Note: the PDK is modified. The flow below ran on IHP SG13G2 with a modified .lib file, in which the cells' delays, pin capacitances and power were randomly rescaled. The results are therefore not those of the original IHP SG13G2. The other PDK files (.lef, .gds, wire RC) are unchanged.

`config.mk`:
```
export PLATFORM = ihp-sg13g2
export DESIGN_NAME = keypad_scan_fifo
export DESIGN_NICKNAME = d
export VERILOG_FILES = /design/src/rtl/keypad_scan_fifo.sv
export SDC_FILE = /design/constraint.sdc
export NUM_CORES = 1
export LEC_CHECK = 0
export BUFFER_PORTS_ARGS = -buffer_cell sg13g2_buf_1
export CAP_MARGIN = 5
export CORE_MARGIN = 20
export CORE_UTILIZATION = 59
export DETAILED_ROUTE_END_ITERATION = 16
export HOLD_SLACK_MARGIN = 0.1
export LIB_FILES = /design/modified/sg13g2_stdcell_typ_1p20V_25C.lib
export PLACE_DENSITY = 0.88
export SETUP_SLACK_MARGIN = 0.1
export SKIP_CTS_REPAIR_TIMING = 1
export SLEW_MARGIN = 15
export SYNTH_ARGS = -nofsm -noshare
export SYNTH_HDL_FRONTEND = slang
export SYNTH_SLANG_ARGS = --single-unit
```
`constraint.sdc`:
```
create_clock -name clk -period 1.9 [get_ports clk]
set_clock_uncertainty 0.05 [all_clocks]
set_input_delay 0.38 -clock clk [delete_from_list [all_inputs] [get_ports clk]]
set_output_delay 0.38 -clock clk [all_outputs]
set_load 0.05 [all_outputs]
```
`src/rtl/keypad_scan_fifo.sv`:
```
`timescale 1ns/1ps
`default_nettype none
// ============================================================================
// Module   : keypad_scan_fifo
// Purpose  : Matrix keypad scanner with press/release debounce and a key-code FIFO.
//            Optional auto-repeat while a key is held: define KEYPAD_REPEAT_EN.
// Revision : 1.0 - initial release
// ============================================================================
module keypad_scan_fifo #(
    parameter int ROWS            = 4,
    parameter int COLS            = 4,
    parameter int SCAN_CYCLES     = 4,
    parameter int DEBOUNCE_CYCLES = 8,
    parameter int FIFO_DEPTH      = 4,
    parameter int REPEAT_DELAY    = 32,
    parameter int REPEAT_PERIOD   = 16
) (
    input  logic                            clk,
    input  logic                            nRST,
    input  logic [ROWS-1:0]                 RowIn,
    output logic [COLS-1:0]                 ColOut,
    output logic                            key_valid,
    output logic [$clog2(ROWS*COLS)-1:0]    key_code,
    input  logic                            key_read,
    output logic                            key_pressed,
    output logic                            overflow,
    output logic [1:0]                      scan_state
);

    localparam int c_ROW_W  = $clog2(ROWS);
    localparam int c_COL_W  = $clog2(COLS);
    localparam int c_CODE_W = $clog2(ROWS*COLS);
    localparam int c_SCAN_W = $clog2(SCAN_CYCLES + 1);
    localparam int c_DB_W   = $clog2(DEBOUNCE_CYCLES + 1);
    localparam int c_PTR_W  = $clog2(FIFO_DEPTH);
    localparam int c_CNT_W  = c_PTR_W + 1;

    localparam logic [c_SCAN_W-1:0] c_SCAN_LAST = c_SCAN_W'(SCAN_CYCLES - 1);
    localparam logic [c_DB_W-1:0]   c_DB_LAST   = c_DB_W'(DEBOUNCE_CYCLES - 1);
    localparam logic [c_COL_W-1:0]  c_COL_LAST  = c_COL_W'(COLS - 1);
    localparam logic [c_CNT_W-1:0]  c_FULL      = c_CNT_W'(FIFO_DEPTH);

    typedef enum logic [1:0] {
        ST_SCAN       = 2'd0,
        ST_DB_PRESS   = 2'd1,
        ST_HELD       = 2'd2,
        ST_DB_RELEASE = 2'd3
    } state_t;

    state_t                 r_state;
    logic [c_COL_W-1:0]     r_col;
    logic [c_ROW_W-1:0]     r_row;
    logic [c_SCAN_W-1:0]    r_scan_cnt;
    logic [c_DB_W-1:0]      r_db_cnt;
    logic                   r_key_pressed;

    logic [c_CODE_W-1:0]    r_mem [FIFO_DEPTH];
    logic [c_PTR_W-1:0]     r_wr_ptr;
    logic [c_PTR_W-1:0]     r_rd_ptr;
    logic [c_CNT_W-1:0]     r_count;
    logic                   r_key_valid;
    logic [c_CODE_W-1:0]    r_key_code;
    logic                   r_overflow;

    logic [c_ROW_W-1:0]     w_low_row;
    logic                   w_any_low;
    logic                   w_row_bit;
    logic [c_COL_W-1:0]     w_col_next;
    logic [c_CODE_W-1:0]    w_code;
    logic                   w_accept;
    logic                   w_rep_push;
    logic                   w_push;
    logic                   w_pop;
    logic                   w_full;
    logic                   w_push_ok;
    logic                   w_drop;
    logic [c_CNT_W-1:0]     w_count_next;
    logic [c_PTR_W-1:0]     w_rd_next;
    logic [c_CODE_W-1:0]    w_head_next;

    // Lowest-index low row wins when several rows read low together.
    always_comb begin
        w_low_row = '0;
        for (int i = ROWS - 1; i >= 0; i--) begin
            if (!RowIn[i]) begin
                w_low_row = c_ROW_W'(i);
            end
        end
    end

    assign w_any_low  = ~&RowIn;
    assign w_row_bit  = RowIn[r_row];
    assign w_col_next = (r_col == c_COL_LAST) ? '0 : r_col + 1'b1;
    assign w_code     = c_CODE_W'(int'(r_row) * COLS + int'(r_col));
    assign w_accept   = (r_state == ST_DB_PRESS) && !w_row_bit && (r_db_cnt == c_DB_LAST);
    assign w_push     = w_accept || w_rep_push;

`ifdef KEYPAD_REPEAT_EN
    localparam int c_REP_MAX = (REPEAT_DELAY > REPEAT_PERIOD) ? REPEAT_DELAY : REPEAT_PERIOD;
    localparam int c_REP_W   = $clog2(c_REP_MAX + 1);

    logic [c_REP_W-1:0] r_rep_cnt;
    logic               r_rep_armed;
    logic [c_REP_W-1:0] w_rep_next;

    // First repeat waits REPEAT_DELAY, later ones REPEAT_PERIOD; paused outside HELD.
    assign w_rep_next = r_rep_cnt + 1'b1;
    assign w_rep_push = (r_state == ST_HELD) && !w_row_bit &&
                        (r_rep_armed ? (w_rep_next == c_REP_W'(REPEAT_PERIOD))
                                     : (w_rep_next == c_REP_W'(REPEAT_DELAY)));

    always_ff @(posedge clk) begin
        if (!nRST) begin
            r_rep_cnt   <= '0;
            r_rep_armed <= 1'b0;
        end else if (w_accept) begin
            r_rep_cnt   <= '0;
            r_rep_armed <= 1'b0;
        end else if ((r_state == ST_HELD) && !w_row_bit) begin
            if (w_rep_push) begin
                r_rep_cnt   <= '0;
                r_rep_armed <= 1'b1;
            end else begin
                r_rep_cnt   <= w_rep_next;
            end
        end
    end
`else
    assign w_rep_push = 1'b0;
`endif

    always_ff @(posedge clk) begin
        if (!nRST) begin
            r_state       <= ST_SCAN;
            r_col         <= '0;
            r_row         <= '0;
            r_scan_cnt    <= '0;
            r_db_cnt      <= '0;
            r_key_pressed <= 1'b0;
        end else begin
            case (r_state)
                ST_SCAN: begin
                    if (r_scan_cnt == c_SCAN_LAST) begin
                        r_scan_cnt <= '0;
                        if (w_any_low) begin
                            r_row    <= w_low_row;
                            r_db_cnt <= '0;
                            r_state  <= ST_DB_PRESS;
                        end else begin
                            r_col    <= w_col_next;
                        end
                    end else begin
                        r_scan_cnt <= r_scan_cnt + 1'b1;
                    end
                end
                ST_DB_PRESS: begin
                    if (w_row_bit) begin
                        r_db_cnt   <= '0;
                        r_scan_cnt <= '0;
                        r_col      <= w_col_next;
                        r_state    <= ST_SCAN;
                    end else if (r_db_cnt == c_DB_LAST) begin
                        r_db_cnt      <= '0;
                        r_key_pressed <= 1'b1;
                        r_state       <= ST_HELD;
                    end else begin
                        r_db_cnt <= r_db_cnt + 1'b1;
                    end
                end
                ST_HELD: begin
                    if (w_row_bit) begin
                        r_db_cnt <= '0;
                        r_state  <= ST_DB_RELEASE;
                    end
                end
                ST_DB_RELEASE: begin
                    if (!w_row_bit) begin
                        r_db_cnt <= '0;
                        r_state  <= ST_HELD;
                    end else if (r_db_cnt == c_DB_LAST) begin
                        r_db_cnt      <= '0;
                        r_key_pressed <= 1'b0;
                        r_scan_cnt    <= '0;
                        r_col         <= w_col_next;
                        r_state       <= ST_SCAN;
                    end else begin
                        r_db_cnt <= r_db_cnt + 1'b1;
                    end
                end
                default: r_state <= ST_SCAN;
            endcase
        end
    end

    // A pop frees a slot on the same edge, so a full FIFO still takes a push then.
    assign w_pop        = key_read && r_key_valid;
    assign w_full       = (r_count == c_FULL);
    assign w_push_ok    = w_push && (!w_full || w_pop);
    assign w_drop       = w_push && w_full && !w_pop;
    assign w_count_next = r_count + c_CNT_W'(w_push_ok) - c_CNT_W'(w_pop);
    assign w_rd_next    = r_rd_ptr + c_PTR_W'(w_pop);

    // The incoming code becomes the head when nothing older survives this edge.
    always_comb begin
        w_head_next = '0;
        if (w_count_next != '0) begin
            if (r_count == c_CNT_W'(w_pop)) begin
                w_head_next = w_code;
            end else begin
                w_head_next = r_mem[w_rd_next];
            end
        end
    end

    always_ff @(posedge clk) begin
        if (w_push_ok) begin
            r_mem[r_wr_ptr] <= w_code;
        end
    end

    always_ff @(posedge clk) begin
        if (!nRST) begin
            r_wr_ptr    <= '0;
            r_rd_ptr    <= '0;
            r_count     <= '0;
            r_key_valid <= 1'b0;
            r_key_code  <= '0;
            r_overflow  <= 1'b0;
        end else begin
            r_wr_ptr    <= r_wr_ptr + c_PTR_W'(w_push_ok);
            r_rd_ptr    <= w_rd_next;
            r_count     <= w_count_next;
            r_key_valid <= (w_count_next != '0);
            r_key_code  <= w_head_next;
            if (w_drop) begin
                r_overflow <= 1'b1;
            end
        end
    end

    assign ColOut      = ~(COLS'(1) << r_col);
    assign key_valid   = r_key_valid;
    assign key_code    = r_key_code;
    assign key_pressed = r_key_pressed;
    assign overflow    = r_overflow;
    assign scan_state  = r_state;

endmodule
`default_nettype wire

```
`ihp-sg13g2_excerpts/config.mk`:
```
# Some lines of ihp-sg13g2/config.mk
# A value set with ?= is a default, which the design's own settings replace.
export DONT_USE_CELLS += \
sg13g2_lgcp_1 \
sg13g2_sighold \
sg13g2_slgcp_1 \
sg13g2_dfrbp_2
export MIN_ROUTING_LAYER    ?= Metal2
export MAX_ROUTING_LAYER    ?= Metal5
```
`ihp-sg13g2_excerpts/tech.lef`:
```
# Some lines of ihp-sg13g2/lef/sg13g2_tech.lef
LAYER Metal2
  TYPE ROUTING ;
  DIRECTION VERTICAL ;
  PITCH 0.48 ;
  WIDTH 0.20 ;
END Metal2
LAYER Metal3
  TYPE ROUTING ;
  DIRECTION HORIZONTAL ;
  PITCH 0.42 ;
  WIDTH 0.20 ;
END Metal3
LAYER Metal4
  TYPE ROUTING ;
  DIRECTION VERTICAL ;
  PITCH 0.48 ;
  WIDTH 0.20 ;
END Metal4
LAYER Metal5
  TYPE ROUTING ;
  DIRECTION HORIZONTAL ;
  PITCH 0.42 ;
  WIDTH 0.20 ;
END Metal5
# Some lines of ihp-sg13g2/lef/sg13g2_stdcell.lef
SITE CoreSite
  CLASS CORE ;
  SIZE 0.48 BY 3.78 ;
END CoreSite
```
`ihp-sg13g2_excerpts/setRC.tcl`:
```
# Some lines of ihp-sg13g2/setRC.tcl
# Resistance in kohm and capacitance in pF, per um of wire. Final timing uses extracted values instead.
set_layer_rc -layer Metal2 -resistance 2.53519E-03 -capacitance 1.69121E-04
set_layer_rc -layer Metal3 -resistance 1.54329E-03 -capacitance 1.82832E-04
set_layer_rc -layer Metal4 -resistance 6.31424E-04 -capacitance 1.66454E-04
set_layer_rc -layer Metal5 -resistance 6.84051E-04 -capacitance 8.57431E-05
set_wire_rc -signal -resistance 2.07259E-03 -capacitance 1.73072E-04
set_wire_rc -clock -resistance 2.48603E-03 -capacitance 1.44812E-04
```
`ihp-sg13g2_excerpts/modified/cells.lib`:
```
/* Modified .lib (not the original IHP SG13G2 values) */
/* An excerpt, not the whole library; the values are the modified ones that the flow read. Cells:
   for some kinds of gate, the type with the most total area after synthesis of run 1. It also
   covers part of the worst setup path after synthesis of run 1. Some of that path's arcs have their
   delay table, with only the index points near the path's slews and loads. Of an arc's conditions,
   only those that set its delay on the path are kept. Further tables are examples, with their first
   few index points only. Other cells, attributes and tables are omitted. */
/* /design/modified/sg13g2_stdcell_typ_1p20V_25C.lib (modified) */
library (sg13g2_stdcell_typ_1p20V_25C) {
  delay_model : table_lookup;
  capacitive_load_unit (1,pf);
  leakage_power_unit : "1pW";
  time_unit : "1ns";
  voltage_unit : "1V";
  nom_voltage : 1.2;
  power_lut_template (POWER_7x7ds1) {
    variable_1 : input_transition_time;
    variable_2 : total_output_net_capacitance;
  }
  lu_table_template (TIMING_DELAY_7x7ds1) {
    variable_1 : input_net_transition;
    variable_2 : total_output_net_capacitance;
  }
  power_lut_template (passive_POWER_7x1ds1) {
    variable_1 : input_transition_time;
  }
  cell (sg13g2_a21oi_1) {
    area : 9.072;
    cell_leakage_power : 172.86;
    pin (Y) {
      direction : "output";
      function : "!((A1*A2)+B1)";
      max_capacitance : 0.3;
      timing () {
        related_pin : "A1";
        timing_sense : negative_unate;
        timing_type : combinational;
        cell_rise (TIMING_DELAY_7x7ds1) {
          index_1 ("0.0186, 0.0966, 0.174");
          index_2 ("0.001, 0.0234");
          values ( \
            "0.0525394, 0.200147", \
            "0.0813655, 0.236501", \
            "0.097145, 0.267066" \
          );
        }
      }
    }
    pin (A1) {
      direction : "input";
      capacitance : 0.00301392;
    }
    pin (A2) {
      direction : "input";
      capacitance : 0.00304949;
    }
    pin (B1) {
      direction : "input";
      capacitance : 0.00287829;
    }
  }
  cell (sg13g2_and2_1) {
    area : 9.072;
    cell_leakage_power : 341.273;
    pin (X) {
      direction : "output";
      function : "(A*B)";
      max_capacitance : 0.3;
      timing () {
        related_pin : "A";
        timing_sense : positive_unate;
        timing_type : combinational;
        cell_rise (TIMING_DELAY_7x7ds1) {
          index_1 ("0.0186, 0.0966");
          index_2 ("0.001, 0.0234");
          values ( \
            "0.0643086, 0.13103", \
            "0.0955326, 0.163198" \
          );
        }
      }
    }
    pin (A) {
      direction : "input";
      capacitance : 0.00353416;
    }
    pin (B) {
      direction : "input";
      capacitance : 0.00352521;
    }
  }
  cell (sg13g2_buf_1) {
    area : 7.2576;
    cell_leakage_power : 306.681;
    pin (X) {
      direction : "output";
      function : "A";
      max_capacitance : 0.3;
      timing () {
        related_pin : "A";
        timing_sense : positive_unate;
        timing_type : combinational;
        cell_rise (TIMING_DELAY_7x7ds1) {
          index_1 ("0.0186, 0.0966, 0.174");
          index_2 ("0.001, 0.0234, 0.039");
          values ( \
            "0.0482099, 0.111856, 0.154124", \
            "0.0804851, 0.144751, 0.187089", \
            "0.100674, 0.165656, 0.207913" \
          );
        }
      }
    }
    pin (A) {
      direction : "input";
      capacitance : 0.00310084;
    }
  }
  cell (sg13g2_dfrbpq_1) {
    area : 48.9888;
    cell_leakage_power : 1388.6;
    pin (Q) {
      direction : "output";
      function : "IQ";
      max_capacitance : 0.3;
      timing () {
        related_pin : "CLK";
        timing_sense : non_unate;
        timing_type : rising_edge;
        cell_rise (TIMING_DELAY_7x7ds1) {
          index_1 ("0.0186, 0.0966, 0.174");
          index_2 ("0.0648, 0.108");
          values ( \
            "0.420928, 0.570355", \
            "0.468307, 0.617834", \
            "0.500215, 0.649695" \
          );
        }
      }
    }
    pin (CLK) {
      direction : "input";
      capacitance : 0.00396064;
      internal_power () {
        rise_power (passive_POWER_7x1ds1) {
          index_1 ("0.0186, 0.0966");
          values ( \
            "0.00662808, 0.0063963" \
          );
        }
      }
    }
    pin (D) {
      direction : "input";
      capacitance : 0.00203006;
    }
    pin (RESET_B) {
      direction : "input";
      capacitance : 0.00727392;
    }
    ff (IQ,IQN) {
      clear : "RESET_B'";
      clocked_on : "CLK";
      next_state : "D";
    }
  }
  cell (sg13g2_inv_1) {
    area : 5.4432;
    cell_leakage_power : 109.626;
    pin (Y) {
      direction : "output";
      function : "!(A)";
      max_capacitance : 0.3;
    }
    pin (A) {
      direction : "input";
      capacitance : 0.00289612;
    }
  }
  cell (sg13g2_inv_2) {
    area : 7.2576;
    pin (Y) {
      direction : "output";
      function : "!(A)";
      max_capacitance : 0.6;
      timing () {
        related_pin : "A";
        timing_sense : negative_unate;
        timing_type : combinational;
        cell_fall (TIMING_DELAY_7x7ds1) {
          index_1 ("0.3294, 0.6408");
          index_2 ("0.001, 0.0468");
          values ( \
            "0.0404496, 0.151407", \
            "0.0515973, 0.207585" \
          );
        }
      }
    }
    pin (A) {
      direction : "input";
      capacitance : 0.00573163;
    }
  }
  cell (sg13g2_mux2_1) {
    area : 18.144;
    cell_leakage_power : 561.653;
    pin (X) {
      direction : "output";
      function : "(!S*A0)+(S*A1)";
      max_capacitance : 0.3;
      timing () {
        related_pin : "S";
        timing_sense : negative_unate;
        timing_type : combinational;
        when : "(A0 * !A1)";
        cell_fall (TIMING_DELAY_7x7ds1) {
          index_1 ("0.0966, 0.174, 0.3294");
          index_2 ("0.001, 0.0234, 0.039");
          values ( \
            "0.135874, 0.188018, 0.216654", \
            "0.15268, 0.204731, 0.233485", \
            "0.176788, 0.228913, 0.257588" \
          );
        }
      }
      internal_power () {
        related_pin : "S";
        rise_power (POWER_7x7ds1) {
          index_1 ("0.0186, 0.0966, 0.174");
          index_2 ("0.001, 0.0234");
          values ( \
            "0.008986, 0.0093628", \
            "0.00889558, 0.00925326", \
            "0.00886469, 0.00915228" \
          );
        }
      }
    }
    pin (A0) {
      direction : "input";
      capacitance : 0.00286397;
    }
    pin (A1) {
      direction : "input";
      capacitance : 0.00297115;
    }
    pin (S) {
      direction : "input";
      capacitance : 0.00520182;
    }
  }
  cell (sg13g2_nand2_1) {
    area : 7.2576;
    cell_leakage_power : 157.616;
    pin (Y) {
      direction : "output";
      function : "!(A*B)";
      max_capacitance : 0.3;
    }
    pin (A) {
      direction : "input";
      capacitance : 0.00323224;
    }
    pin (B) {
      direction : "input";
      capacitance : 0.00333549;
    }
  }
  cell (sg13g2_nand3_1) {
    area : 9.072;
    pin (Y) {
      direction : "output";
      function : "!(A*B*C)";
      max_capacitance : 0.3;
      timing () {
        related_pin : "B";
        timing_sense : negative_unate;
        timing_type : combinational;
        cell_fall (TIMING_DELAY_7x7ds1) {
          index_1 ("0.174, 0.3294, 0.6408");
          index_2 ("0.0234, 0.039, 0.0648");
          values ( \
            "0.252065, 0.346216, 0.49916", \
            "0.305442, 0.406903, 0.564185", \
            "0.391732, 0.509459, 0.683052" \
          );
        }
      }
    }
    pin (A) {
      direction : "input";
      capacitance : 0.00322534;
    }
    pin (B) {
      direction : "input";
      capacitance : 0.00337063;
    }
    pin (C) {
      direction : "input";
      capacitance : 0.00333667;
    }
  }
  cell (sg13g2_nor2_1) {
    area : 7.2576;
    cell_leakage_power : 137.653;
    pin (Y) {
      direction : "output";
      function : "!(A+B)";
      max_capacitance : 0.3;
      internal_power () {
        related_pin : "B";
        rise_power (POWER_7x7ds1) {
          index_1 ("0.0186, 0.0966");
          index_2 ("0.001, 0.0234, 0.039");
          values ( \
            "0.00173909, 0.00206437, 0.00206633", \
            "0.00167415, 0.00186717, 0.00189482" \
          );
        }
      }
    }
    pin (A) {
      direction : "input";
      capacitance : 0.00383126;
    }
    pin (B) {
      direction : "input";
      capacitance : 0.00367802;
    }
  }
  cell (sg13g2_nor4_2) {
    area : 21.7728;
    pin (Y) {
      direction : "output";
      function : "!(A+B+C+D)";
      max_capacitance : 0.6;
      timing () {
        related_pin : "A";
        timing_sense : negative_unate;
        timing_type : combinational;
        cell_rise (TIMING_DELAY_7x7ds1) {
          index_1 ("0.0186, 0.0966");
          index_2 ("0.001, 0.0468, 0.078");
          values ( \
            "0.11454, 0.397697, 0.587609", \
            "0.14076, 0.424484, 0.615077" \
          );
        }
      }
    }
    pin (A) {
      direction : "input";
      capacitance : 0.00725619;
    }
    pin (B) {
      direction : "input";
      capacitance : 0.00720362;
    }
    pin (C) {
      direction : "input";
      capacitance : 0.0071468;
    }
    pin (D) {
      direction : "input";
      capacitance : 0.0069728;
    }
  }
  cell (sg13g2_o21ai_1) {
    area : 9.072;
    cell_leakage_power : 191.226;
    pin (Y) {
      direction : "output";
      function : "!((A1+A2)*B1)";
      max_capacitance : 0.3;
      timing () {
        related_pin : "A1";
        timing_sense : negative_unate;
        timing_type : combinational;
        cell_rise (TIMING_DELAY_7x7ds1) {
          index_1 ("0.0186, 0.0966, 0.174");
          index_2 ("0.001, 0.0234, 0.039");
          values ( \
            "0.0728572, 0.243753, 0.360773", \
            "0.10393, 0.279075, 0.396402", \
            "0.124134, 0.309304, 0.427061" \
          );
        }
      }
    }
    pin (A1) {
      direction : "input";
      capacitance : 0.00330412;
    }
    pin (A2) {
      direction : "input";
      capacitance : 0.00327379;
    }
    pin (B1) {
      direction : "input";
      capacitance : 0.00314544;
    }
  }
  cell (sg13g2_or2_1) {
    area : 9.072;
    cell_leakage_power : 318.259;
    pin (X) {
      direction : "output";
      function : "(A+B)";
      max_capacitance : 0.3;
      timing () {
        related_pin : "A";
        timing_sense : positive_unate;
        timing_type : combinational;
        cell_rise (TIMING_DELAY_7x7ds1) {
          index_1 ("0.0186, 0.0966, 0.174");
          index_2 ("0.001, 0.0234, 0.039");
          values ( \
            "0.0586214, 0.127235, 0.172405", \
            "0.0972716, 0.166429, 0.211655", \
            "0.122197, 0.192259, 0.237441" \
          );
        }
      }
    }
    pin (A) {
      direction : "input";
      capacitance : 0.00261688;
    }
    pin (B) {
      direction : "input";
      capacitance : 0.00243495;
    }
  }
  cell (sg13g2_tiehi) {
    area : 7.2576;
    cell_leakage_power : 81.8732;
    pin (L_HI) {
      direction : "output";
      function : "1";
    }
  }
  cell (sg13g2_xnor2_1) {
    area : 14.5152;
    cell_leakage_power : 395.377;
    pin (Y) {
      direction : "output";
      function : "!(A^B)";
      max_capacitance : 0.3;
      timing () {
        related_pin : "A";
        timing_sense : non_unate;
        timing_type : combinational;
        cell_rise (TIMING_DELAY_7x7ds1) {
          index_1 ("0.0186, 0.0966");
          index_2 ("0.001, 0.0234, 0.039");
          values ( \
            "0.0446048, 0.15286, 0.226605", \
            "0.067189, 0.179238, 0.253281" \
          );
        }
      }
    }
    pin (A) {
      direction : "input";
      capacitance : 0.00528448;
    }
    pin (B) {
      direction : "input";
      capacitance : 0.00478301;
    }
  }
}
```
(results with the modified .lib)
After elaboration in Yosys (flattened, before gate mapping)
Memories as Yosys holds them, arrays and structs flattened.
Index checks and enable logic that the tools add are counted.
- add/subtract/negate cells: 8
- magnitude comparators: 1
- equal/unequal tests: 19
- shift operators: 1
- muxes and demuxes: 41
- bitwise gates (word level): 2
- reductions and logical operators: 22
- operators with widths (operator ; count):
    2-bit two-way mux ; 17
    4-bit two-way mux ; 7
    2-bit != test, second input constant ; 8
    4-bit one-hot mux with 4 select lines ; 1
    3-bit two-way mux ; 4
    5-bit AND reduction ; 2
    3-bit one-hot mux with 3 select lines ; 1
    2-bit one-hot mux with 4 select lines ; 1
    4-bit AND reduction ; 2
    1-bit two-way mux ; 7
    2-bit equality test, second input constant ; 3
    1-bit logical AND ; 6
    2-bit one-hot mux with 3 select lines ; 1
    3-bit AND reduction ; 2
    6-bit AND reduction ; 1
    3-bit nonzero test ; 2
    2-bit by 1-bit adder with 2-bit output ; 2
    4-bit by 1-bit adder with 4-bit output, second input constant ; 1
    4-bit by 2-bit adder with 4-bit output ; 1
    4-bit by 3-bit equality test with 1-bit output, second input constant ; 1
    4-bit NOT ; 1
    1-bit by 2-bit << shifter with 4-bit output, first input constant ; 1
    3-bit by 1-bit adder with 3-bit output ; 1
    3-bit by 1-bit adder with 3-bit output, second input constant ; 1
    other kinds (18) ; 20
- flip-flop bits (word level): 27
- memory bits (writable): 16
- input port bits: 7
- output and inout bits: 13
- logic and storage cells: 107
- memories: 1
- memories (memory ; depth ; width ; read ports ; clocked after Yosys merged registers in ; wr ports ; line ; RTL):
    r_mem ; 4 ; 4 ; 1 ; 0 ; 1 ; 57 ; logic [c_CODE_W-1:0] r_mem [FIFO_DEPTH];

Logic depth before layout (Yosys ltp)
Gate-level depths: netlist of run 1.
- depth after elaboration: 10
- gate-level depth with buffers: 6

Least setup slack after synthesis of run 1
OpenSTA, ideal clock, no wires.
- kind: register -> register
- from: register r_state[0] (netlist: scan_state[0])
- to: memory r_mem[0][0] in the netlist's numbering
- setup time: 151 ps
- arrival time: 1453 ps
- data required time: 1699 ps
- slack: 246 ps
- stages on the path, launching flop included: 6
- path buffers: 0
- clock period less this slack: 1654 ps
- path through: dfrbpq_1 inv_2 nor4_2 nand3_1 nor3_2 mux2_1
- cells in the longest elaborated chain, start to end: 6
- RTL lines (item ; line ; RTL):
    start, declared ; 50 ; state_t r_state;
    start signal, assigned ; 134 ; r_state <= ST_SCAN;
    start signal, assigned ; 148 ; r_state <= ST_DB_PRESS;
    start signal, assigned ; 161 ; r_state <= ST_SCAN;
    2-bit by 1-bit equality test with 1-bit output ; 95 ; assign w_accept = (r_state == ST_DB_PRESS) && !w_row_bit && (r_db_cnt == c_DB_LAST);
    1-bit logical AND (2 in a row) ; 95 ;
    1-bit logical AND ; 198 ; assign w_push_ok = w_push && (!w_full || w_pop);
    1-bit two-way mux ; 216 ; if (w_push_ok) begin
    1-bit two-way mux (implied by the code) ; 217 ; r_mem[r_wr_ptr] <= w_code;
    end, declared ; 57 ;
No other way between the ends.

Worst setup path after layout of run 1
- from: register r_row[1]
- to: memory r_mem[0][0] in the netlist's numbering
- cells in the longest elaborated chain, start to end: 8
- RTL lines (item ; line ; RTL):
    start, declared ; 52 ; logic [c_ROW_W-1:0] r_row;
    start signal, assigned ; 146 ; r_row <= w_low_row;
    1-bit binary-select mux with 2-bit select ; 92 ; assign w_row_bit = RowIn[r_row];
    1-bit two-way mux (implied by the code) ; 92 ;
    1-bit zero test ; -- ;
    1-bit logical AND (2 in a row) ; 95 ;
    1-bit logical AND ; 198 ;
    1-bit two-way mux ; 216 ;
    1-bit two-way mux (implied by the code) ; 217 ;
No other way between the ends. The select of a mux whose other input is x is not followed.

The excerpt's cells in the synthesized netlist of run 1
- cells by type (cell ; count ; total area (um^2)):
    dfrbpq_1 ; 43 ; 2106.5
    mux2_1 ; 23 ; 417.3
    nor2_1 ; 24 ; 174.2
    a21oi_1 ; 19 ; 172.4
    nand2_1 ; 18 ; 130.6
    nand3_1 ; 12 ; 108.9
    o21ai_1 ; 11 ; 99.8
    inv_1 ; 16 ; 87.1
    xnor2_1 ; 6 ; 87.1
    and2_1 ; 7 ; 63.5
    buf_1 ; 6 ; 43.5
    nor4_2 ; 1 ; 21.8
    or2_1 ; 2 ; 18.1
    inv_2 ; 1 ; 7.3
    tiehi ; 1 ; 7.3
    other types (17) ; 53 ; 676.5
    total ; 243 ; 4221.9

Cell delays on the worst setup path before layout of run 1
OpenSTA, ideal clock, no wires.
- kind: register -> register
- clock arrival at the launching flip-flop: 0.0000 ns
- arc by arc (cell ; pins ; edge in and out ; input transition (ns) ; fanout ; load (pF) ; arc delay (ns) ; arrival at the output (ns)):
    dfrbpq_1 ; CLK -> Q ; rise -> rise ; 0.0000 ; 7 ; 0.0733 ; 0.4389 ; 0.4389
    inv_2 ; A -> Y ; rise -> fall ; 0.3788 ; 9 ; 0.0349 ; 0.1296 ; 0.5685
    nor4_2 ; A -> Y ; fall -> rise ; 0.0954 ; 5 ; 0.0170 ; 0.2396 ; 0.8082
    nand3_1 ; B -> Y ; rise -> fall ; 0.2256 ; 4 ; 0.0252 ; 0.2808 ; 1.0890
    nor3_2 ; C -> Y ; fall -> rise ; 0.2393 ; 4 ; 0.0210 ; 0.2056 ; 1.2945
    mux2_1 ; S -> X ; rise -> fall ; 0.1970 ; 1 ; 0.0020 ; 0.1587 ; 1.4532
- arrival time: 1.4532 ns
- data required time: 1.6991 ns
- slack: 0.2459 ns

(results with the modified .lib)
==> results.toml, run 1 <==
[logic_synthesis]
syn_inst = 243
synth_top_area_share_pct = 49.9
yosysTopAreaCell = "dfrbpq_1"
ys.flop_type = "dfrbpq_1"
synth_area_leaders = "dfrbpq_1 50%, mux2_1 9.9%, nor2_1 4.1%, a21oi_1 4.1%, a221oi_1 3.8%"
ys_seq_area_share_pct = 49.9
ys_types = 32
synth_area_um2 = 4220
yosysWarnings = 1
syn_avg_cell_area_um2 = 17.4
ys_seq_elements = 43
synth_commonest_cells = "43 x dfrbpq_1, 24 x nor2_1, 23 x mux2_1, 19 x a21oi_1, 18 x nand2_1"
synth_most_common_cell = "dfrbpq_1"

[cells_and_area]
register_area_um2 = 2110
postLayoutCoreUtil_pct = 74.0
final_cells = 330
drive_above_1_share_pct = 6.67
fill_cells = 287
antenna_cells = 0
multi_input_comb_area_um2 = 1960
nets = 334
fin_area_um2 = 4940
syn2layout_area_growth_pct = 16.9

[run_status]
status = "complete, no violations"

[floorplan]
num_rows = 21
initial_core_util_pct = 63.3
die_w_um = 125
core_area_um2 = 6670
ios = 20
die-area_um2 = 15500
fp.dieH_um = 125
taps = 0

[global_routing]
grt_busiest_layer = "Metal2"
grt_max_degree = 9
grt-ovfl-total = 0
grtUsageTotal_pct = 6.62
grtUsagemetal4_pct = 0.211
grt.metal2_usage_pct = 17.0
grt_pass1_wl_um = 11700
grt_pass1_vias = 1869
grt_antenna_before_repair = 0
grtUsagemetal3_pct = 10.2

[worst_hold_path]
worstHoldStart = "r_scan_cnt[2]"
whs_path_depth = 2
hold_path_end = "r_scan_cnt[2]"
hp-class = "flop to flop"

[placement]
placed_cells = 314
portBuffers = 19
gp_congestion = 0.491
place_area_um2 = 4740
dp.final_hpwl_um = 5420

[clock_tree]
clock_path_buffers = 2
cts-root-buf = "buf_4"
cts_sinks = 43
htreeDepth = 3
numCtsBuffers = 9
worstSkewPairLatency_ns = 0.24
tritoncts = "done"
clk_pin_slew_ns = 0.05

[worst_setup_path]
cp-start-kind = "flop"
cp_max_fo = 7
r2r-end = "r_mem[0][0]"
critPathSlowestCell = "dfrbpq_1"
reg2reg_depth = 6
criticalPathCategory = "flop to flop"
cp_cell_sequence = "mux4_1, nor4_2, nand3_1, buf_1, nor3_2, mux2_1"
cp_top_family = "simple AND/OR/NAND/NOR gates"
r2r_setup_slack_ns = 0.29
worst-path-buf-inv = 1
r2r_start = "r_row[1]"
crit_path_max_incr_delay_ns = 0.35
end_kind = "flop"
cp_data_required_time_ns = 1.95
cp_data_arrival_time_ns = 1.66

[drt]
vias_per_cell = 5.83
wire_per_inst_um = 21.7
drc = 0
drt_iter0_drc = 119
ant_nets = 0
dr.pass1.iters = 4
num_vias = 1923
wirelength_um = 7170

[pwr]
p_per_area_nw_per_um2 = 269
ir_worst_vdd_v = 0.00246
finalPower_w = 0.00133
p_leak_nw = 236

[timing]
tns_ns = 0
max_slew_margin_pct = 87.4
tightest_slew_ns = 0.317
final-setup-viol-count = 0
hold_viol = 0
drv_fanout = 0
rsz0062_at_grt = "no"
period_minus_slack_ns = 1.61
min_period_over_period_pct = 84.9
slew_violations = 0
timing.fmax_mhz = 620

[flow_run]
maxCapViolCount = 0
## placed cells by master (no fill, tap or decap), types with 5 or more instances in the layout
cell and instances:
and2_1 7, buf_2 5, buf_4 10, a221oi_1 11, nand3_1 12, dfrbpq_1 43
mux2_1 23, nor3_1 7, xnor2_1 6, a21o_1 7, a22oi_1 6, o21ai_1 11
buf_1 37, nor2_1 23, inv_1 16, tiehi 43, nand2_1 18, a21oi_1 19
## through the flow
step / hold slack (ns) / worst slack, ns
after global placement: 0.264 / 0.171
after global routing: 0.297 / 0.186
after floorplan: 0.250 / 0.246
after CTS: 0.281 / 0.168
final: 0.280 / 0.288
after detailed placement: 0.261 / 0.121
## flip-flops by register name (all words and copies together), names as in the netlist
register     cells
r_mem           16
r_col            2
key_code         4
r_row            2
r_wr_ptr         2
overflow         1
r_rd_ptr         2
r_scan_cnt       3
key_pressed      1
r_count          3
scan_state       2
r_db_cnt         4
key_valid        1
## worst max path at each step
stage | startpoint | to | slack [ns] | cells past startpoint
floorplan | scan_state[0] | r_mem[0][0] | 0.25 | 5
global placement | RowIn[3] | r_mem[1][2] | 0.17 | 6
detailed placement | RowIn[3] | r_mem[1][2] | 0.12 | 6
CTS | r_db_cnt[0] | r_mem[1][2] | 0.17 | 5
global route | r_row[1] | r_mem[0][0] | 0.19 | 6
finish | r_row[1] | r_mem[0][0] | 0.29 | 6
## where the power goes
group / switching [W] / internal [W]
clock network: 0.000260 / 0.000133
logic: 0.000119 / 0.0000430
registers: 0.0000205 / 0.000751
total: 0.000399 / 0.000926
## worst min-delay path: stages (launching register included)
cell	delay (ns)
dfrbpq_1	0.23
inv_1	0.03
nor3_1	0.03
## cells by family after synthesis
group	count (synthesis)	share of synthesized area, %
DFF	43	49.9
muxes	25	11.3
and+or+nand+nor	89	18.9
other	1	0.172
xor gates and xnor gates	7	2.41
buffers and inverters	24	3.48
AOI/OAI and AO/OA	54	13.9
## layout make-up
cell class              instances  area share [%]
flip-flops and latches         43            42.7
multi-input cells             175            39.8
tie cells                      43            6.32
repair buffers                 38            5.73
clock buffers                  14            3.56
inverters                      17            1.91
## per-layer routing
layer   wire length, um  vias to the layer above
Metal5                0                        -
Metal4              158                        0
Metal3             3100                       31
Metal2             3910                      860
Metal1                -                     1032
Note: power is estimated with default switching activity, not from simulation.
==> inputs of run 2 (changes only) <==
- clock period: 1.9 -> 1.65 ns (I/O delays scaled with it)
(results with the modified .lib)
==> run 2 against run 1 <==
Core utilization up 2.3 points. Largest cell class unchanged. Sequential power increased by 15%. Critical path type unchanged. Final area grew 3.1%. Clock power rose by 15%. Non-clock buffer count grew 16. Sequential share of layout area shrank 1.1 points. Critical endpoint is now key_code[2].
==> results.toml, run 2 (synthesis gave the netlist of run 1 again) <==
[placement]
portBuffers = 19
dp_slack_ns = -0.0898
dp.final_hpwl_um = 5480
placed_cells = 323
gp_congestion = 0.494

[worst_hold_path]
hp-class = "primary input to flop"
hold_path_end = "overflow"
whs_path_depth = 2
worstHoldStart = "nRST"

[floorplan]
fp.dieH_um = 125
die_w_um = 125
num_rows = 21
core_area_um2 = 6670
taps = 0
initial_core_util_pct = 63.3
die-area_um2 = 15500
ios = 20

[worst_setup_path]
cp_data_arrival_time_ns = 1.58
critPathSlowestCell = "dfrbpq_2"
r2r-end = "key_code[2]"
end_kind = "flop"
cp_cell_sequence = "nand3_1, buf_4, buf_8, or4_1, o21ai_1, a221oi_1, buf_2, a221oi_1"
cp_max_fo = 5
cp_data_required_time_ns = 1.66
criticalPathCategory = "flop to flop"
cp-start-kind = "flop"
crit_path_max_incr_delay_ns = 0.26
cp_top_family = "compound AO/OA/AOI/OAI gates"
critPathMostFrequentCell = "a221oi_1"
r2r_start = "r_db_cnt[0]"
worst-path-buf-inv = 3
r2r_setup_slack_ns = 0.08
reg2reg_depth = 8

[global_routing]
grtUsageTotal_pct = 6.52
grt_pass1_wl_um = 11500
grt_pass1_vias = 1947
grt_antenna_before_repair = 0
grt-ovfl-total = 0
grt_max_degree = 9

[timing]
slew_violations = 0
max_slew_margin_pct = 87.6
timing.fmax_mhz = 637
tns_ns = 0
drv_fanout = 0
rsz0062_at_grt = "yes"
period_minus_slack_ns = 1.57
final-setup-viol-count = 0
layout_setup_ws_ns = 0.0811
whs_ns = 0.275
min_period_over_period_pct = 95.1
tightest_slew_ns = 0.311
hold_viol = 0

[drt]
dr_wl_metal4_um = 277
dr.pass1.iters = 4
wire_per_inst_um = 20.5
drt-metal2-wl_um = 3780
wirelength_um = 7120
drc = 0
vias_per_cell = 5.78
num_vias = 2007
wl_metal3_um = 3070
drt_iter0_drc = 129
routed.top_layer = "Metal4"
ant_nets = 0

[cells_and_area]
drive_above_1_share_pct = 8.65
final_cells = 347
antenna_cells = 0
regMostFlops = "r_mem"
fill_cells = 264
postLayoutCoreUtil_pct = 76.3
final_common_cell = "buf_1"
syn2layout_area_growth_pct = 20.5
largest_reg_flops = 16
nets = 350
layout_common_cells = "49 x buf_1, 43 x tiehi, 39 x dfrbpq_1"

[pwr]
p_leak_nw = 234
p_per_area_nw_per_um2 = 301
ir_worst_vdd_v = 0.00238

[clock_tree]
cts_sinks = 43
numCtsBuffers = 9
htreeDepth = 3
clock_path_buffers = 2
tritoncts = "done"
cts-root-buf = "buf_4"
worstSkewPairLatency_ns = 0.25
clk_pin_slew_ns = 0.05

[flow_run]
maxCapViolCount = 0

[run_status]
status = "complete, no violations"
-- run 2: cell count changes in the layout (fill, tap and decap cells not counted), sizes merged --
cell	previous run	this run
buf	52	68
inv	17	18
-- run 2: area by class of cell --
class / count / area [um^2] / share of cell area [%]
sequential: 43 / 2110 / 41.5
multi-input combinational: 175 / 1960 / 38.6
timing repair buffer: 54 / 421 / 8.27
tie: 43 / 312 / 6.13
clock buffer: 14 / 176 / 3.46
inverter: 17 / 94.3 / 1.85
clock inverter: 1 / 5.44 / 0.107
-- run 2: worst max-delay path by stage --
stage / from / end / slack [ns] / cells after the start
3_3_place_gp: RowIn[2] / r_mem[2][3] / 0.03 / 7
2_1_floorplan: RowIn[3] / r_mem[2][0] / 0.05 / 5
6_report: r_db_cnt[0] / key_code[2] / 0.08 / 8
5_1_grt: r_db_cnt[0] / key_code[3] / -0.03 / 8
3_5_place_dp: RowIn[2] / r_mem[2][1] / -0.09 / 7
4_1_cts: r_db_cnt[0] / r_mem[2][1] / 0.01 / 6
-- run 2: routing by layer --
layer   GRT usage [%]  vias up
Metal3           9.79       63
Metal4              0        0
Metal5              0        -
Metal2           17.2      882
Metal1              -     1062
-- run 2: power by group --
part	switching, W	total (W)	internal [W]
Combinational	0.000141	0.000192	0.0000509
Clock	0.000298	0.000452	0.000154
Sequential	0.0000228	0.000888	0.000865
Total	0.000462	0.00153	0.00107
-- run 2: through the flow --
step | cell area (um^2) | total power, W
floorplan | 4530 | 0.00103
global placement | 4810 | 0.00108
detailed placement | 4810 | 0.00109
CTS | 4990 | 0.00154
global route | 5090 | 0.00160
finish | 5090 | 0.00153
==> inputs of run 3 (changes only) <==
--- a/constraint.sdc
+++ b/constraint.sdc
@@ -4,2 +4,2 @@
 set_output_delay 0.33 -clock clk [all_outputs]
-set_load 0.05 [all_outputs]
+set_load 0.1 [all_outputs]
(results with the modified .lib)
==> run 3 against run 2 <==
Critical path depth is 1 higher. Die area stayed put. Clock power hardly changed. First-iteration DRC count is 18% lower. Sequential cell count stayed put. Fmax is 0.31% higher. Wire length is 0.35% higher. Worst hold slack worse by 0.0080 ns. Highest routed layer unchanged.
==> results.toml, run 3 (synthesis gave the netlist of run 1 again) <==
[timing]
final-setup-viol-count = 0
whs_ns = 0.267
period_minus_slack_ns = 1.56
tightest_slew_ns = 0.425
slew_violations = 0
layout_setup_ws_ns = 0.0859
drv_fanout = 0
hold_viol = 0
max_slew_margin_pct = 83.0
rsz0062_at_grt = "yes"
timing.fmax_mhz = 639
min_period_over_period_pct = 94.8

[worst_setup_path]
critPathSlowestCell = "dfrbpq_2"
cp_top_family = "buffers and inverters"
criticalPathCategory = "flop to flop"
worst-path-buf-inv = 4
crit_cells = 9
cp_data_arrival_time_ns = 1.57
cp_data_required_time_ns = 1.66
reg2reg_depth = 9
cp_max_fo = 5
r2r_start = "r_db_cnt[2]"
critPathMostFrequentCell = "buf_2"
crit_path_max_incr_delay_ns = 0.25
critPathCapture = "key_code[1]"
cp_cell_sequence = "nand3_1, buf_2, buf_2, buf_2, or4_1, o21ai_1, a221oi_1, buf_2, a221oi_1"
end_kind = "flop"
r2r_setup_slack_ns = 0.09
r2r-end = "key_code[1]"
worstSetupStartpoint = "r_db_cnt[2]"
cp-start-kind = "flop"

[global_routing]
grt_pass1_vias = 1947
grt_max_degree = 9
grtUsageTotal_pct = 6.41
grt-ovfl-total = 0
grt_antenna_before_repair = 0
grt_pass1_wl_um = 11300

[placement]
gp_congestion = 0.500
portBuffers = 19
dp_slack_ns = -0.0244
dp.final_hpwl_um = 5470
place_area_um2 = 4830

[clock_tree]
cts-root-buf = "buf_4"
cts_sinks = 43
clk_pin_slew_ns = 0.05
tritoncts = "done"
clock_path_buffers = 2
numCtsBuffers = 9
worstSkewPairLatency_ns = 0.24
htreeDepth = 3

[drt]
ant_nets = 0
num_vias = 1963
drt_iter0_drc = 106
wire_per_inst_um = 20.4
vias_per_cell = 5.61
drc = 0
wirelength_um = 7150
dr.pass1.iters = 4

[cells_and_area]
antenna_cells = 0
fin_area_um2 = 5100
largest_reg_flops = 16
layout_common_cells = "49 x buf_1, 43 x tiehi, 37 x dfrbpq_1"
regMostFlops = "r_mem"
syn2layout_area_growth_pct = 20.8
final_common_cell = "buf_1"
drive_above_1_share_pct = 9.71
nets = 352
fill_cells = 284

[pwr]
p_int_w = 0.00107
finalPower_w = 0.00156
ir_worst_vdd_v = 0.00284
seq_power_share_pct = 57.0
p_leak_nw = 228
p_sw_w = 0.000487
p_clk_share_pct = 29.2
combPwrFrac_pct = 13.8
switching_share_pct = 31.2
p_per_area_nw_per_um2 = 306

[floorplan]
die_w_um = 125
fp.dieH_um = 125
initial_core_util_pct = 63.3
core_area_um2 = 6670
num_rows = 21
die-area_um2 = 15500
ios = 20
taps = 0

[run_status]
status = "complete, no violations"

[worst_hold_path]
hp-class = "primary input to flop"
whs_path_depth = 2

[flow_run]
maxCapViolCount = 0
-- run 3: power groups by stage --
| stage | combinational (W) | clock [W] | sequential [W] |
|---|---|---|---|
| detailed placement | 0.000210 | 0 | 0.000901 |
| floorplan | 0.000129 | 0 | 0.000929 |
| global placement | 0.000202 | 0 | 0.000899 |
| finish | 0.000216 | 0.000455 | 0.000889 |
| CTS | 0.000211 | 0.000468 | 0.000888 |
| global route | 0.000237 | 0.000504 | 0.000891 |
-- run 3: per-stage QoR --
step                      instances  util, %  setup TNS (ns)
final                           350     76.5               0
after global routing            350     76.5         -0.0192
after CTS                       342     75.3               0
after detailed placement        326     72.5         -0.0718
after global placement          326     72.5               0
after floorplan                 285        -               0
-- run 3: cell type report --
cell class / count / area [um^2] / area share [%]
inverter: 17 / 94.3 / 1.85
multi-input combinational: 175 / 1970 / 38.6
tie: 43 / 312 / 6.12
clock inverter: 2 / 10.9 / 0.214
timing repair buffer: 56 / 419 / 8.22
clock buffer: 14 / 176 / 3.45
sequential: 43 / 2120 / 41.5
-- run 3: per-layer routing --
metal   up-vias  global-route usage [%]  routed length [um]
Metal5        -                       0                   0
Metal2      847                    16.0                3760
Metal1     1067                       -                   -
Metal3       49                    10.3                3070
Metal4        0                       0                 317
-- run 3: how the worst min path moves through the flow --
stage,start,endpoint,slack [ns]
2_1_floorplan,r_scan_cnt[2],r_scan_cnt[2],0.25
3_3_place_gp,r_scan_cnt[2],r_scan_cnt[2],0.26
3_5_place_dp,r_scan_cnt[2],r_scan_cnt[2],0.27
4_1_cts,nRST,overflow,0.26
5_1_grt,nRST,overflow,0.26
6_report,nRST,overflow,0.27
-- run 3: worst reg2reg max path: cells and delay by family (launching register included) --
family	cells	stage delay, ns
buf+inv	4	0.40
compound gates	3	0.39
simple gates	2	0.29
flops	1	0.25
